$ cat src/rtl/pipe_skid_reg_pkg.sv
// Shared definitions for the inter-stage pipeline registers: state encoding
// and per-stage payload widths (packing stays in each stage).
package pipe_skid_reg_pkg;

    typedef enum logic [1:0] {
        PSR_EMPTY = 2'b00,
        PSR_ONE   = 2'b01,
        PSR_TWO   = 2'b11
    } psr_state_e;

    localparam int unsigned IF_ID_PAYLOAD_W  = 64;
    localparam int unsigned ID_EX_PAYLOAD_W  = 168;
    localparam int unsigned EX_MEM_PAYLOAD_W = 136;
    localparam int unsigned MEM_WB_PAYLOAD_W = 104;

    function automatic logic psr_main_v(input psr_state_e s);
        return s != PSR_EMPTY;
    endfunction

    function automatic logic psr_skid_v(input psr_state_e s);
        return s == PSR_TWO;
    endfunction

endpackage

$ cat src/rtl/pipe_skid_reg_if.sv
// Valid/ready handshake bundle carrying a payload and its side-band bits.
interface pipe_skid_reg_if #(
    parameter int unsigned DATA_W   = 136,
    parameter int unsigned STICKY_W = 2
);
    logic                valid;
    logic                ready;
    logic [DATA_W-1:0]   data;
    logic [STICKY_W-1:0] sticky;

    modport master (output valid, output data, output sticky, input ready);
    modport slave  (input valid, input data, input sticky, output ready);
endinterface

$ cat src/rtl/pipe_skid_reg_sat_counter.sv
// Saturating up-counter with synchronous clear; clear wins over increment.
module sat_counter #(
    parameter int unsigned W = 16
) (
    input  logic         clk,
    input  logic         rst_n,
    input  logic         inc,
    input  logic         clr,
    output logic [W-1:0] cnt
);
    logic [W-1:0] cnt_q;
    logic [W-1:0] cnt_d;

    always_comb begin
        cnt_d = cnt_q;
        if (clr) begin
            cnt_d = '0;
        end else if (inc && (cnt_q != '1)) begin
            cnt_d = cnt_q + 1'b1;
        end
    end

    always_ff @(posedge clk or negedge rst_n) begin
        if (!rst_n) begin
            cnt_q <= '0;
        end else begin
            cnt_q <= cnt_d;
        end
    end

    assign cnt = cnt_q;
endmodule

$ cat src/rtl/pipe_skid_reg.sv
// Pipeline boundary register with a two-entry skid buffer so up.ready never
// depends combinationally on dn.ready; flush kills entries, sticky bits survive.
module pipe_skid_reg
    import pipe_skid_reg_pkg::*;
#(
    parameter int unsigned DATA_W       = 136,
    parameter int unsigned STICKY_W     = 2,
    parameter bit          CLR_ON_FLUSH = 1'b1,
    parameter int unsigned CNT_W        = 16
) (
    input  logic               clk,
    input  logic               rst_n,
    input  logic               cpu_en,
    input  logic               flush,
    pipe_skid_reg_if.slave     up,
    pipe_skid_reg_if.master    dn,
    output logic               skid_full,
    output logic [CNT_W-1:0]   stall_cnt,
    input  logic               stall_cnt_clr
);
    psr_state_e          st_q, st_d;
    logic [DATA_W-1:0]   main_data_q, main_data_d;
    logic [STICKY_W-1:0] main_sticky_q, main_sticky_d;
    logic [DATA_W-1:0]   skid_data_q, skid_data_d;
    logic [STICKY_W-1:0] skid_sticky_q, skid_sticky_d;
    logic                rdy_q, rdy_d;

    logic main_v;
    logic acc;
    logic pop;
    logic kill;

    assign main_v = psr_main_v(st_q);
    assign kill   = cpu_en & flush;
    assign acc    = cpu_en & up.valid & up.ready & ~flush;
    assign pop    = cpu_en & main_v & dn.ready & ~flush;

    always_comb begin
        st_d          = st_q;
        main_data_d   = main_data_q;
        main_sticky_d = main_sticky_q;
        skid_data_d   = skid_data_q;
        skid_sticky_d = skid_sticky_q;
        if (kill) begin
            st_d          = PSR_EMPTY;
            skid_sticky_d = '0;
            if (CLR_ON_FLUSH) begin
                main_data_d = '0;
                skid_data_d = '0;
            end
        end else begin
            unique case (st_q)
                PSR_EMPTY: begin
                    if (acc) begin
                        st_d          = PSR_ONE;
                        main_data_d   = up.data;
                        main_sticky_d = up.sticky;
                    end
                end
                PSR_ONE: begin
                    if (acc && pop) begin
                        main_data_d   = up.data;
                        main_sticky_d = up.sticky;
                    end else if (acc) begin
                        st_d          = PSR_TWO;
                        skid_data_d   = up.data;
                        skid_sticky_d = up.sticky;
                    end else if (pop) begin
                        st_d = PSR_EMPTY;
                    end
                end
                PSR_TWO: begin
                    // up.ready is low here, so only a pop can move the state
                    if (pop) begin
                        st_d          = PSR_ONE;
                        main_data_d   = skid_data_q;
                        main_sticky_d = skid_sticky_q;
                    end
                end
                default: st_d = PSR_EMPTY;
            endcase
        end
        rdy_d = ~psr_skid_v(st_d);
    end

    always_ff @(posedge clk or negedge rst_n) begin
        if (!rst_n) begin
            st_q          <= PSR_EMPTY;
            main_data_q   <= '0;
            main_sticky_q <= '0;
            skid_data_q   <= '0;
            skid_sticky_q <= '0;
            rdy_q         <= 1'b0;
        end else begin
            st_q          <= st_d;
            main_data_q   <= main_data_d;
            main_sticky_q <= main_sticky_d;
            skid_data_q   <= skid_data_d;
            skid_sticky_q <= skid_sticky_d;
            rdy_q         <= rdy_d;
        end
    end

    assign up.ready  = cpu_en & rdy_q;
    assign dn.valid  = main_v;
    assign dn.data   = main_data_q;
    assign dn.sticky = main_sticky_q;
    assign skid_full = psr_skid_v(st_q);

    sat_counter #(
        .W(CNT_W)
    ) u_stall_cnt (
        .clk   (clk),
        .rst_n (rst_n),
        .inc   (cpu_en & main_v & ~dn.ready & ~flush),
        .clr   (cpu_en & stall_cnt_clr),
        .cnt   (stall_cnt)
    );
endmodule

$ cat src/flat_wrapper.sv
// flat-port wrapper written by rule: the top's interface ports become plain ports
module pipe_skid_reg_flat import pipe_skid_reg_pkg::*;
#(
    parameter int unsigned DATA_W       = 136,
    parameter int unsigned STICKY_W     = 2,
    parameter bit          CLR_ON_FLUSH = 1'b1,
    parameter int unsigned CNT_W        = 16
)
  (clk, rst_n, cpu_en, flush, skid_full, stall_cnt, stall_cnt_clr, up_valid, up_data, up_sticky, up_ready, dn_valid, dn_data, dn_sticky, dn_ready);
  pipe_skid_reg_if #(.DATA_W(DATA_W), .STICKY_W(STICKY_W)) up_i ();
  pipe_skid_reg_if #(.DATA_W(DATA_W), .STICKY_W(STICKY_W)) dn_i ();
  input  logic clk;
  input  logic rst_n;
  input  logic cpu_en;
  input  logic flush;
  output logic skid_full;
  output logic [CNT_W-1:0] stall_cnt;
  input  logic stall_cnt_clr;
  input wire logic [$bits(up_i.valid)-1:0] up_valid;
  input wire logic [$bits(up_i.data)-1:0] up_data;
  input wire logic [$bits(up_i.sticky)-1:0] up_sticky;
  output wire logic [$bits(up_i.ready)-1:0] up_ready;
  output wire logic [$bits(dn_i.valid)-1:0] dn_valid;
  output wire logic [$bits(dn_i.data)-1:0] dn_data;
  output wire logic [$bits(dn_i.sticky)-1:0] dn_sticky;
  input wire logic [$bits(dn_i.ready)-1:0] dn_ready;
  assign up_i.valid = up_valid;
  assign up_i.data = up_data;
  assign up_i.sticky = up_sticky;
  assign up_ready = up_i.ready;
  assign dn_valid = dn_i.valid;
  assign dn_data = dn_i.data;
  assign dn_sticky = dn_i.sticky;
  assign dn_i.ready = dn_ready;
  pipe_skid_reg #(.DATA_W(DATA_W), .STICKY_W(STICKY_W), .CLR_ON_FLUSH(CLR_ON_FLUSH), .CNT_W(CNT_W)) u_core (.clk(clk), .rst_n(rst_n), .cpu_en(cpu_en), .flush(flush), .up(up_i), .dn(dn_i), .skid_full(skid_full), .stall_cnt(stall_cnt), .stall_cnt_clr(stall_cnt_clr));
endmodule
$ cat config.mk
export PLATFORM = asap7
export DESIGN_NAME = pipe_skid_reg_flat
export DESIGN_NICKNAME = d
export VERILOG_FILES = /design/src/rtl/pipe_skid_reg_pkg.sv /design/src/rtl/pipe_skid_reg_if.sv /design/src/rtl/pipe_skid_reg_sat_counter.sv /design/src/rtl/pipe_skid_reg.sv /design/src/flat_wrapper.sv
export SDC_FILE = /design/constraint.sdc
export NUM_CORES = 1
export LEC_CHECK = 0
export ABC_AREA = 1
export BUFFER_PORTS_ARGS = -buffer_cell BUFx4_ASAP7_75t_R
export CAP_MARGIN = 20
export CORE_UTILIZATION = 48
export CORNER = WC
export CTS_CLUSTER_SIZE = 8
export DETAILED_ROUTE_END_ITERATION = 7
export PLACE_DENSITY = 0.72
export SYNTH_ARGS = -nofsm -noshare
export SYNTH_HDL_FRONTEND = slang
export SYNTH_SLANG_ARGS = --single-unit
export TNS_END_PERCENT = 50
$ cat constraint.sdc
# times in ps, capacitances in fF
create_clock -name clk -period 410 [get_ports clk]
set_input_delay 102.5 -clock clk [delete_from_list [all_inputs] [get_ports clk]]
set_output_delay 102.5 -clock clk [all_outputs]
set_load 1 [all_outputs]
Yosys cells after proc, flatten, opt, wreduce, memory -nomap -nowiden:

Cells that the tools add are included.

* register bits: 295
* input bits: 145
* output and inout port bits: 157
* logic and storage cells: 70

* add/sub/neg operators: 1
* eq/ne operators: 11
* muxes and demuxes: 24
* bitwise operators: 15
* reductions and logical operators: 12

Operators by type and width (number)
* $mux 136: 7
* $pmux 136 s3: 1
* $mux 16: 2
* $mux 2: 12
* $add 16x1->16 const B: 1
* $ne 16x16->1 const B: 1
* $pmux 2 s3: 2
* $and 1x1->1: 11
* $ne 3x1->1 const B: 3
* $ne 2x1->1 const B: 4
* $reduce_bool 2->1: 4
* $reduce_and 5->1: 1
* $eq 2x2->1 const B: 2
* $not 1->1: 4
* $reduce_and 4->1: 1
* $reduce_bool 4->1: 1
* $reduce_and 3->1: 1
* $reduce_bool 3->1: 1
* $eq 2x1->1 const B: 1
* $logic_and 1x1->1: 2
* $logic_not 2->1: 1

Longest topological paths before layout:

Gate-level depths: netlist of run 1.

* depth after elaboration: 11
* gate-level depth with buffers: 12
* gate-level depth less buffers: 10

Modules after synthesis:

From an unflattened synthesis of run 1, not the netlist that was laid out.

* cell total of the unflattened synthesis: 1593
* area total of the unflattened synthesis: 251.228 µm²

By module, submodules not included
* pipe_skid_reg: times used 1, cells each 1448, area each 232.522 µm², sequential area each 105.763 µm²
* sat_counter: times used 1, cells each 145, area each 18.706 µm², sequential area each 6.065 µm²

Worst setup path before layout of run 1:

Ideal clock, no wire load.

* path type: register to register
* start point: register u_core.u_stall_cnt.cnt_q[0] (netlist: u_core.u_stall_cnt.cnt[0])
* end point: register u_core.u_stall_cnt.cnt_q[13] (netlist: u_core.u_stall_cnt.cnt[13])
* setup time: 38.2 ps
* arrival time: 428.8 ps
* data required time: 371.8 ps
* setup slack: -57.0 ps
* cell stages (with the launch flop): 8
* path buffers: 1
* period minus slack after synthesis: 467.0 ps
* path through: DFFASRHQNx1 NOR2x1 NAND2x1 NOR2x1 AOI21x1 BUFx3 AOI21x1 NOR3x1

* cells in the longest elaborated chain, start to end: 3
* elaborated cells on any way between the ends: 6
* classes of those cells: add/sub (1); eq/ne (1); mux (2); reduce/logical (2)

Ends and longest elaborated chain
* from (decl): RTL line pipe_skid_reg_sat_counter.sv:11 `logic [W-1:0] cnt_q;`
* from (signal assigned): RTL line pipe_skid_reg_sat_counter.sv:27 `cnt_q <= cnt_d;`
* $add 16x1->16 / $ne 16x16->1 (equally long branches): RTL line pipe_skid_reg_sat_counter.sv:19, pipe_skid_reg_sat_counter.sv:18
* $mux 16 / $logic_and 1x1->1 (equally long branches): RTL line pipe_skid_reg_sat_counter.sv:18 `end else if (inc && (cnt_q != '1)) begin`
* $mux 16 / $reduce_bool 2->1 (equally long branches)

Parallel ways exist; a longest one is shown, timed or not. The select of a mux whose other input is x is not followed.
A chain may end at the register's enable or synchronous reset.

Worst setup path after layout of run 1:

* start point: register u_core.st_q[1]
* end point: register u_core.skid_data_q[10]

* cells in the longest elaborated chain, start to end: 7
* elaborated cells on any way between the ends: 9
* classes of those cells: eq/ne (2); bitwise (3); reduce/logical (4)

Ends and longest elaborated chain
* from (decl): RTL line pipe_skid_reg.sv:21 `psr_state_e st_q, st_d;`
* from (signal assigned): RTL line pipe_skid_reg.sv:95 `st_q <= st_d;`
* $reduce_bool 2->1: RTL line pipe_skid_reg_pkg.sv:17 `return s != PSR_EMPTY;`
* $and 1x1->1 (3 in series): RTL line pipe_skid_reg.sv:36 `assign pop = cpu_en & main_v & dn.ready & ~flush;`
* $logic_and 1x1->1: RTL line pipe_skid_reg.sv:61 `if (acc && pop) begin`
* $ne 2x1->1 (no source line)
* $reduce_and 3->1 (no source line) *
* to (signal assigned): RTL line pipe_skid_reg.sv:98 `skid_data_q <= skid_data_d;`
* to (decl): RTL line pipe_skid_reg.sv:24 `logic [DATA_W-1:0] skid_data_q, skid_data_d;`

Mark *: on every way between the ends. The rest lies on a longest branch, timed or not.

==> results of run 1 <==
[how the worst max path moves through the flow]
stage	start	to	slack, ps	cells after the start
2_1_floorplan	u_core.st_q[0]	u_core.dn.data[133]	-44	11
3_3_place_gp	cpu_en	u_core.dn.data[82]	-69	12
3_5_place_dp	cpu_en	u_core.dn.data[82]	-76	12
4_1_cts	u_core.st_q[1]	u_core.dn.data[78]	-50	11
5_1_grt	u_core.st_q[1]	u_core.skid_data_q[10]	-62	11
6_report	u_core.st_q[1]	u_core.skid_data_q[10]	-50	11
[final cells by class]
class,count,area (um2)
Fill cell,2410,159
Timing Repair inverter,1,0.146
Tap cell,160,4.67
Timing Repair Buffer,501,58.2
Inverter,308,13.8
Sequential cell,295,112
Tie cell,295,12.9
Clock inverter,1,0.146
Clock buffer,44,13.1
Multi-Input combinational cell,872,95.4
[metrics by stage]
step / area, um2 / cells / total power [mW] / util
3_3_place_gp: 282 / 2367 / 1.17 / 0.601
2_1_floorplan: 241 / 1876 / 0.965 / -
3_5_place_dp: 282 / 2367 / 1.18 / 0.601
4_1_cts: 301 / 2448 / 2.01 / 0.643
5_1_grt: 310 / 2477 / 2.11 / 0.662
6_report: 310 / 2477 / 2.04 / 0.662
[timing repair]
item | 4_1_cts | 5_1_grt
gates cloned | 12 | 12
gates resized for setup | 88 | 125
hold endpoints to repair | 44 | 0
setup buffers | 21 | 17
endpoints found under the setup margin | 304 | 326
hold buffers | 3 | 0
pin swaps | 5 | 5
[metal layers]
metal / track usage / vias up
M1: - / 6170
M2: 0.255 / 9107
M3: 0.222 / 1047
M4: 0.0345 / 226
M5: 0.0268 / 0
M6: 0 / 0
M7: 0 / -
[where the power goes]
group | total, mW | internal (mW) | switching [mW] | leakage (nW)
registers | 0.670 | 0.594 | 0.0751 | 589
clock network | 0.807 | 0.529 | 0.278 | 289
logic | 0.566 | 0.310 | 0.254 | 2880
total | 2.04 | 1.43 | 0.607 | 3760
[worst max-delay path, cell delays in order (launching register included)]
cell	delay (ps)
DFFASRHQNx1	94
BUFx3	41
NAND2x2	24
NAND2x2	20
NOR2x2	21
NOR2x2	21
INVx3	20
OAI21x1	41
BUFx6f	53
BUFx6f	34
BUFx12f	26
OAI22x1	17
[registers in the layout, indices dropped and copies added, names as in the netlist]
| name | cells |
|---|---|
| u_core.skid_data_q | 136 |
| u_core.rdy_q | 1 |
| u_core.skid_sticky_q | 2 |
| u_core.u_stall_cnt.cnt | 16 |
| u_core.st_q | 2 |
| u_core.dn.data | 136 |
| u_core.dn.sticky | 2 |
[cell families after synthesis]
family | count (synthesis)
buffers and inverters | 414
AND/OR/NAND/NOR | 424
flip-flops | 295
XOR/XNOR | 6
other | 1
AO/OA/AOI/OAI | 442
[cell usage after synthesis (all sizes together) (8+ instances only)]
| library cell | instances | share of area |
|---|---|---|
| AND2 | 75 | 0.029 |
| AO21 | 71 | 0.027 |
| AOI21 | 11 | 0.0057 |
| BUF | 106 | 0.038 |
| DFFASRHQN | 295 | 0.49 |
| INV | 308 | 0.060 |
| NAND2 | 165 | 0.065 |
| NAND3 | 8 | 0.0057 |
| NOR2 | 166 | 0.065 |
| OA211 | 69 | 0.035 |
| OAI21 | 149 | 0.077 |
| OAI22 | 138 | 0.089 |
==> results.toml, run 1 <==
[run_status]
outcome = "complete, but fails checks"
failed_checks = "setup timing"

[logic_synthesis]
synthAdderAreaFrac = 0
yosys.area_share.xor_xnor = 0.00424
synth_ff_type = "DFFASRHQNx1"
ys_warn_count = 1
synth_area_per_cell_um2 = 0.143
yosysSeqAreaShare = 0.493
synth_cell_types = 27
syn_area_um2 = 227
synth-simple-area-share = 0.170
synth_compound_area_frac = 0.236
synth-seq-cells = 295
synthCells = 1582
synth_comb_area_leader = "compound AO/OA/AOI/OAI gates"
ys_async_sr_fraction = 1.00

[pwr]
power_density_nw_per_um2 = 6590
peakVddDrop_v = 0.00469
p_leak_nw = 3760

[global_routing]
grt_pass1_wl_um = 8050
grt_pass1_vias = 15300
grt_start_max_net_pins = 51
grt_overflow_total = 0
grt_usage = 0.109

[route]
vias = 16600
wl_um = 5230
via_per_inst = 6.68
drc_errors = 0
top_layer = "M5"
wl_m2_um = 1830
drt_pass1_iterations = 4
wl_m3_um = 2620
drtIter0Drc = 381
ant_nets = 0
m4WireLength_um = 574
post_drt_wl_per_cell_um = 2.11

[setup_path]
critPathLaunchType = "flip-flop"
rrSetupSlack_ps = -50
r2r_cells = 11
critical_path_class = "reg -> reg"
end_kind = "flip-flop"
cp_max_fo = 6
rr_startpoint = "u_core.st_q[1]"
cp_data_required_time_ps = 497
r2r_end = "u_core.skid_data_q[10]"
critical_path_arrival_ps = 547

[die]
core_area_um2 = 469
num_io_pins = 302
std_cell_rows = 80
start_util = 0.484
die_y_um = 23.7
die_area_um2 = 564
die_w_um = 23.7

[clocking]
cts_root_buf = "BUFx8"
cts_tree = "built"
clk_latency_ps = 132
clock_sinks = 295
htreeDepth = 2
ctsLongestPathBuffers = 3
numCtsBuffers = 42
clk_pin_slew_ps = 15

[min_path]
hold_path.startpoint = "up_data[93]"
hold_end = "u_core.skid_data_q[93]"
min_path_cells = 3
hold_path_class = "in -> reg"

[timing]
finalClockSkew_ps = 12.4
worst_pin_slew_ps = 131
setup_ws_ps = -50.4
fin_crit_sh = 1.12
min_period_ps = 460
hold_viol_final = 0
setup_violations = 304
whs_ps = 11.4
rsz0062_at_grt = "true"
worst_slew_margin_rel = 0.591
fmax_ghz = 2.17
tns_ps = -9815
drv_slew = 0

[final_layout]
diodes = 0
layout_common_cells = "INVx1, DFFASRHQNx1, TIEHIx1"
drive_above_1_share = 0.319
mostFrequentLayoutCell = "INVx1"
nNetsFinal = 2461
syn2layout_area_growth_pct = 36.7

[place]
gp_congestion = 0.553
pre_cts_slack_ps = -76.3
port_buffers = 301
hpwl_um = 3790

[run]
cap_viol_max_count = 0
Power figures use the tool's default switching activity.
==> run 2: changes to the inputs <==
--- a/constraint.sdc
+++ b/constraint.sdc
@@ -4,2 +4,2 @@
 set_output_delay 102.5 -clock clk [all_outputs]
-set_load 1 [all_outputs]
+set_load 2 [all_outputs]
==> run 2 against run 1 <==
Compared with the run above: the flow still finishes with violations (setup timing); power up 0.59%; non-clock buffer count down 39; die area unchanged; combinational power about the same; critical path type unchanged; critical endpoint is now u_core.dn.data[70]; largest power group unchanged.
==> results.toml, run 2 (synthesis gave the netlist of run 1 again) <==
[run_status]
outcome = "complete, but fails checks"
failed_checks = "setup timing"

[route]
wl_um = 5110
drt_pass1_iterations = 4
vias = 16300
drc_errors = 0
ant_nets = 0
drtIter0Drc = 331
post_drt_wl_per_cell_um = 2.09
via_per_inst = 6.68

[pwr]
peakVddDrop_v = 0.00413
p_leak_nw = 3530
power_density_nw_per_um2 = 6790

[setup_path]
critPathLaunchType = "flip-flop"
cpMostUsedCell = "NAND2x2"
end_kind = "flip-flop"
slowest_delay_ps = 100
critical_path_class = "reg -> reg"
cp_max_fo = 8
critical_path_arrival_ps = 558
r2r_cells = 11
cp_data_required_time_ps = 502
crit_chain = "BUFx3 -> NAND2x2 -> NAND2x2 -> NOR2x2 -> NOR2x2 -> INVx3 -> NAND2x2 -> BUFx6f -> BUFx6f -> AND2x2 -> NOR2x1"
slowest_stage = "DFFASRHQNx1"

[clocking]
htreeDepth = 2
ctsLongestPathBuffers = 3
numCtsBuffers = 42
clk_latency_ps = 134
cts_root_buf = "BUFx8"
cts_tree = "built"
clk_pin_slew_ps = 15
clock_sinks = 295

[final_layout]
nNetsFinal = 2421
layout_common_cells = "INVx1, DFFASRHQNx1, TIEHIx1"
mostFrequentLayoutCell = "INVx1"
drive_above_1_share = 0.300
syn2layout_area_growth_pct = 33.4
diodes = 0
final_cell_area_um2 = 303

[min_path]
min_path_cells = 3
hold_path_class = "in -> reg"

[timing]
worst_pin_slew_ps = 137
setup_violations = 307
min_period_ps = 466
hold_viol_final = 0
whs_ps = 9.04
setup_ws_ps = -56.1
fmax_ghz = 2.15
worst_slew_margin_rel = 0.573
fin_crit_sh = 1.14
rsz0062_at_grt = "true"
finalClockSkew_ps = 12.4
drv_slew = 0

[run]
cap_viol_max_count = 0

[place]
port_buffers = 301
dpl_cell_area_um2 = 282
pre_cts_slack_ps = -63.2
gp_congestion = 0.569
hpwl_um = 3810

[global_routing]
grt_pass1_wl_um = 8060
grt_start_max_net_pins = 66
grt_overflow_total = 0
grt_usage = 0.110
grt_pass1_vias = 15300

[die]
start_util = 0.484
die_w_um = 23.7
die_y_um = 23.7
std_cell_rows = 80
core_area_um2 = 469
die_area_um2 = 564
num_io_pins = 302
## run 2: changes by cell type in the layout (fill, tap and decap cells not counted), sizes merged
cell / delta
CKINVDC: +1
INV: -1
BUF: -39
## run 2: routing by layer
metal,vias up,part of all wire,track usage,wire [um]
M1,6091,-,-,-
M2,8941,0.36,0.262,1840
M3,1023,0.48,0.214,2450
M4,238,0.11,0.0344,565
M5,2,0.048,0.0321,245
M6,0,0,0,0
M7,-,0,0,0
## run 2: final timing paths
check / from / end / slack, ps
max in group asynchronous: rst_n / u_core.u_stall_cnt.cnt[1] / 231
max: u_core.st_q[0] / u_core.dn.data[70] / -56
min in group asynchronous: rst_n / u_core.dn.data[77] / 26
min reg2reg: u_core.dn.data[2] / u_core.dn.data[2] / 82
max reg2reg: u_core.st_q[0] / u_core.dn.data[70] / -56
min: up_data[79] / u_core.skid_data_q[79] / 9
## run 2: area by class of cell
class | count | area (um2)
Timing Repair Buffer | 462 | 51.2
Tap cell | 160 | 4.67
Clock inverter | 2 | 0.583
Sequential cell | 295 | 112
Fill cell | 2416 | 166
Multi-Input combinational cell | 872 | 94.7
Clock buffer | 44 | 13.1
Inverter | 308 | 13.7
Tie cell | 295 | 12.9
## run 2: repair_timing
action                                  in CTS  in global routing
hold endpoints to repair                    57                  1
pin swaps                                    3                  4
gates resized for setup                     40                 65
hold buffers                                 2                  1
setup buffers                               13                  4
cloned                                       0                  5
endpoints found under the setup margin     314                359
## run 2: critical path, delay by kind of cell, from the launching register on
family / cells / cell delay (ps)
buffers and inverters: 4 / 148
flip-flops: 1 / 100
AND/OR/NAND/NOR: 7 / 165
## run 2: through the flow
stage	instances	total power, mW	TNS (ps)	utilization
after floorplan	1876	0.990	-10498	-
after global placement	2367	1.20	-14141	0.601
after detailed placement	2367	1.21	-14654	0.601
after CTS	2428	2.04	-11224	0.636
after global routing	2438	2.12	-16523	0.646
final	2438	2.06	-12903	0.646
## run 2: power breakdown
group | switching [mW] | internal (mW)
Sequential | 0.0756 | 0.594
Combinational | 0.270 | 0.292
Clock | 0.286 | 0.535
==> run 3: changes to the inputs <==
--- a/config.mk
+++ b/config.mk
@@ -14,2 +14,3 @@
 export DETAILED_ROUTE_END_ITERATION = 7
+export HOLD_SLACK_MARGIN = 8.0
 export PLACE_DENSITY = 0.72
==> constraint.sdc (replaced) <==
# times in ps, capacitances in fF
create_clock -name clk -period 410 [get_ports clk]
set_input_delay 61.5 -clock clk [delete_from_list [all_inputs] [get_ports clk]]
set_output_delay 61.5 -clock clk [all_outputs]
set_load 2 [all_outputs]
==> run 3 against run 2 <==
Compared with the run above: the run still ends with setup timing unresolved; clock skew rose by 1.5 ps; critical path depth unchanged; utilization rose by 4.4 points; die area is the same; critical path type unchanged; first-iteration DRC count shrank 9.1%; combinational power up 6.2%; sequential share of layout area fell by 2.3 points; register-to-register slack better by 9.9 ps; cell area rose by 6.7%; setup slack improved by 9.9 ps; non-clock buffer count increased by 267.
==> results.toml, run 3 (synthesis gave the netlist of run 1 again) <==
[setup_path]
critPathLaunchType = "flip-flop"
critical_path_class = "reg -> reg"
rr_startpoint = "u_core.st_q[0]"
cp_data_required_time_ps = 501
critical_path_arrival_ps = 547
cp_max_fo = 11
rrSetupSlack_ps = -46
r2r_end = "u_core.dn.data[89]"
end_kind = "flip-flop"
r2r_cells = 11

[pwr]
power_density_nw_per_um2 = 6470
clock_power_share = 0.393
p_sw_frac = 0.308
combPwrFrac = 0.287
switchingPower_uw = 644
p_int_mw = 1.44
seqPwrFrac = 0.320
peakVddDrop_v = 0.00435
p_leak_nw = 3820

[global_routing]
grt_usage = 0.117
grt_pass1_wl_um = 8660
grt_overflow_total = 0
grt_start_max_net_pins = 67
grt_pass1_vias = 16700

[clocking]
numCtsBuffers = 42
cts_tree = "built"
htreeDepth = 2
clk_pin_slew_ps = 15
ctsLongestPathBuffers = 3
cts_root_buf = "BUFx8"
clock_sinks = 295
clk_latency_ps = 136

[route]
via_per_inst = 6.54
drtIter0Drc = 301
wl_um = 5500
m4WireLength_um = 580
drt_pass1_iterations = 4
post_drt_wl_per_cell_um = 2.03
wl_m2_um = 1930
wl_m3_um = 2760
drc_errors = 0
vias = 17700
ant_nets = 0

[run_status]
failed_checks = "setup timing"
outcome = "complete, but fails checks"

[min_path]
hold_path.startpoint = "stall_cnt_clr"
min_path_cells = 5
hold_path_class = "in -> reg"
hold_end = "u_core.u_stall_cnt.cnt[8]"

[place]
port_buffers = 301
hpwl_um = 3760
dp_cells = 2357
gp_congestion = 0.548

[timing]
min_period_ps = 456
whs_ps = 17.9
setup_ws_ps = -46.2
worst_slew_margin_rel = 0.537
rsz0062_at_grt = "true"
fin_crit_sh = 1.11
drv_slew = 0
worst_pin_slew_ps = 148
hold_viol_final = 0
fmax_ghz = 2.19
setup_violations = 291
finalClockSkew_ps = 13.9

[die]
core_area_um2 = 469
start_util = 0.484
die_y_um = 23.7
num_io_pins = 302
die_w_um = 23.7
std_cell_rows = 80
die_area_um2 = 564

[final_layout]
nNetsFinal = 2688
mostFrequentLayoutCell = "BUFx2"
diodes = 0
syn2layout_area_growth_pct = 42.4
nFillCells = 2272
layout_common_cells = "BUFx2, INVx1, BUFx4"
finalNonFillerCells = 2705
drive_above_1_share = 0.372

[run]
cap_viol_max_count = 0
## run 3: cell count changes in the layout (fill, tap and decap cells not counted), moves of 3 or more
| cell | delta |
|---|---|
| INVx2 | -3 |
| BUFx12f | +11 |
| AND2x2 | +8 |
| BUFx4f | +3 |
| BUFx2 | +275 |
| BUFx5 | -3 |
| INVx1 | +4 |
| BUFx3 | -12 |
| AND2x4 | -8 |
| BUFx4 | +8 |
| BUFx6f | -17 |
## run 3: final cells by class
cell class,instances,area [um2],share of cell area
Clock buffer,44,13.1,0.0407
Clock inverter,2,0.758,0.00235
Inverter,308,13.6,0.0422
Multi-Input combinational cell,872,94.2,0.291
Sequential cell,295,112,0.346
Tap cell,160,4.67,0.0144
Tie cell,295,12.9,0.0399
Timing Repair Buffer,729,72.0,0.223
## run 3: power by group through the flow
stage / Combinational, mW / Sequential, mW / Clock, mW
global placement: 0.524 / 0.672 / 0
detailed placement: 0.528 / 0.673 / 0
floorplan: 0.328 / 0.662 / 0
global route: 0.628 / 0.674 / 0.856
CTS: 0.590 / 0.668 / 0.829
finish: 0.600 / 0.668 / 0.822
## run 3: worst max-delay path by stage
stage | depth (start not counted) | slack, ps | start | end
floorplan | 11 | -50 | u_core.st_q[0] | u_core.dn.data[133]
global placement | 10 | -20 | u_core.st_q[0] | u_core.dn.data[75]
detailed placement | 10 | -28 | u_core.st_q[0] | u_core.dn.data[73]
CTS | 11 | -41 | u_core.st_q[1] | u_core.dn.data[89]
global route | 11 | -60 | u_core.st_q[1] | u_core.dn.data[72]
finish | 11 | -46 | u_core.st_q[0] | u_core.dn.data[89]
## run 3: critical path, stage by stage, from the launching register on
cell         delay [ps]
DFFASRHQNx1          96
BUFx3                41
NAND2x2              23
NAND2x2              19
NOR2x2               21
NOR2x2               20
INVx3                20
NAND2x2              30
BUFx12f              39
BUFx6f               39
AND2x2               35
NOR2x1               18
## run 3: layer usage
layer	share of wire	vias up	GRT usage
M1	-	6625	-
M2	0.35	9704	0.274
M3	0.50	1138	0.241
M4	0.11	232	0.0302
M5	0.042	0	0.0311
M6	0	0	0
M7	0	-	0
## run 3: through the flow
| step | worst slack [ps] | power (mW) | cell area, um2 | util | TNS, ps |
|---|---|---|---|---|---|
| 2_1_floorplan | -50.1 | 0.990 | 241 | - | -10467 |
| 3_3_place_gp | -19.9 | 1.20 | 281 | 0.599 | -2116 |
| 3_5_place_dp | -27.8 | 1.20 | 281 | 0.599 | -3675 |
| 4_1_cts | -40.9 | 2.09 | 321 | 0.684 | -8707 |
| 5_1_grt | -59.7 | 2.16 | 323 | 0.689 | -13499 |
| 6_report | -46.2 | 2.09 | 323 | 0.689 | -8947 |
## run 3: what timing repair did
item,CTS,global route
setup buffers,8,5
pin swaps,3,4
endpoints found under the setup margin,292,303
hold buffers,279,0
endpoints found under the hold margin,273,0
gates cloned,6,4
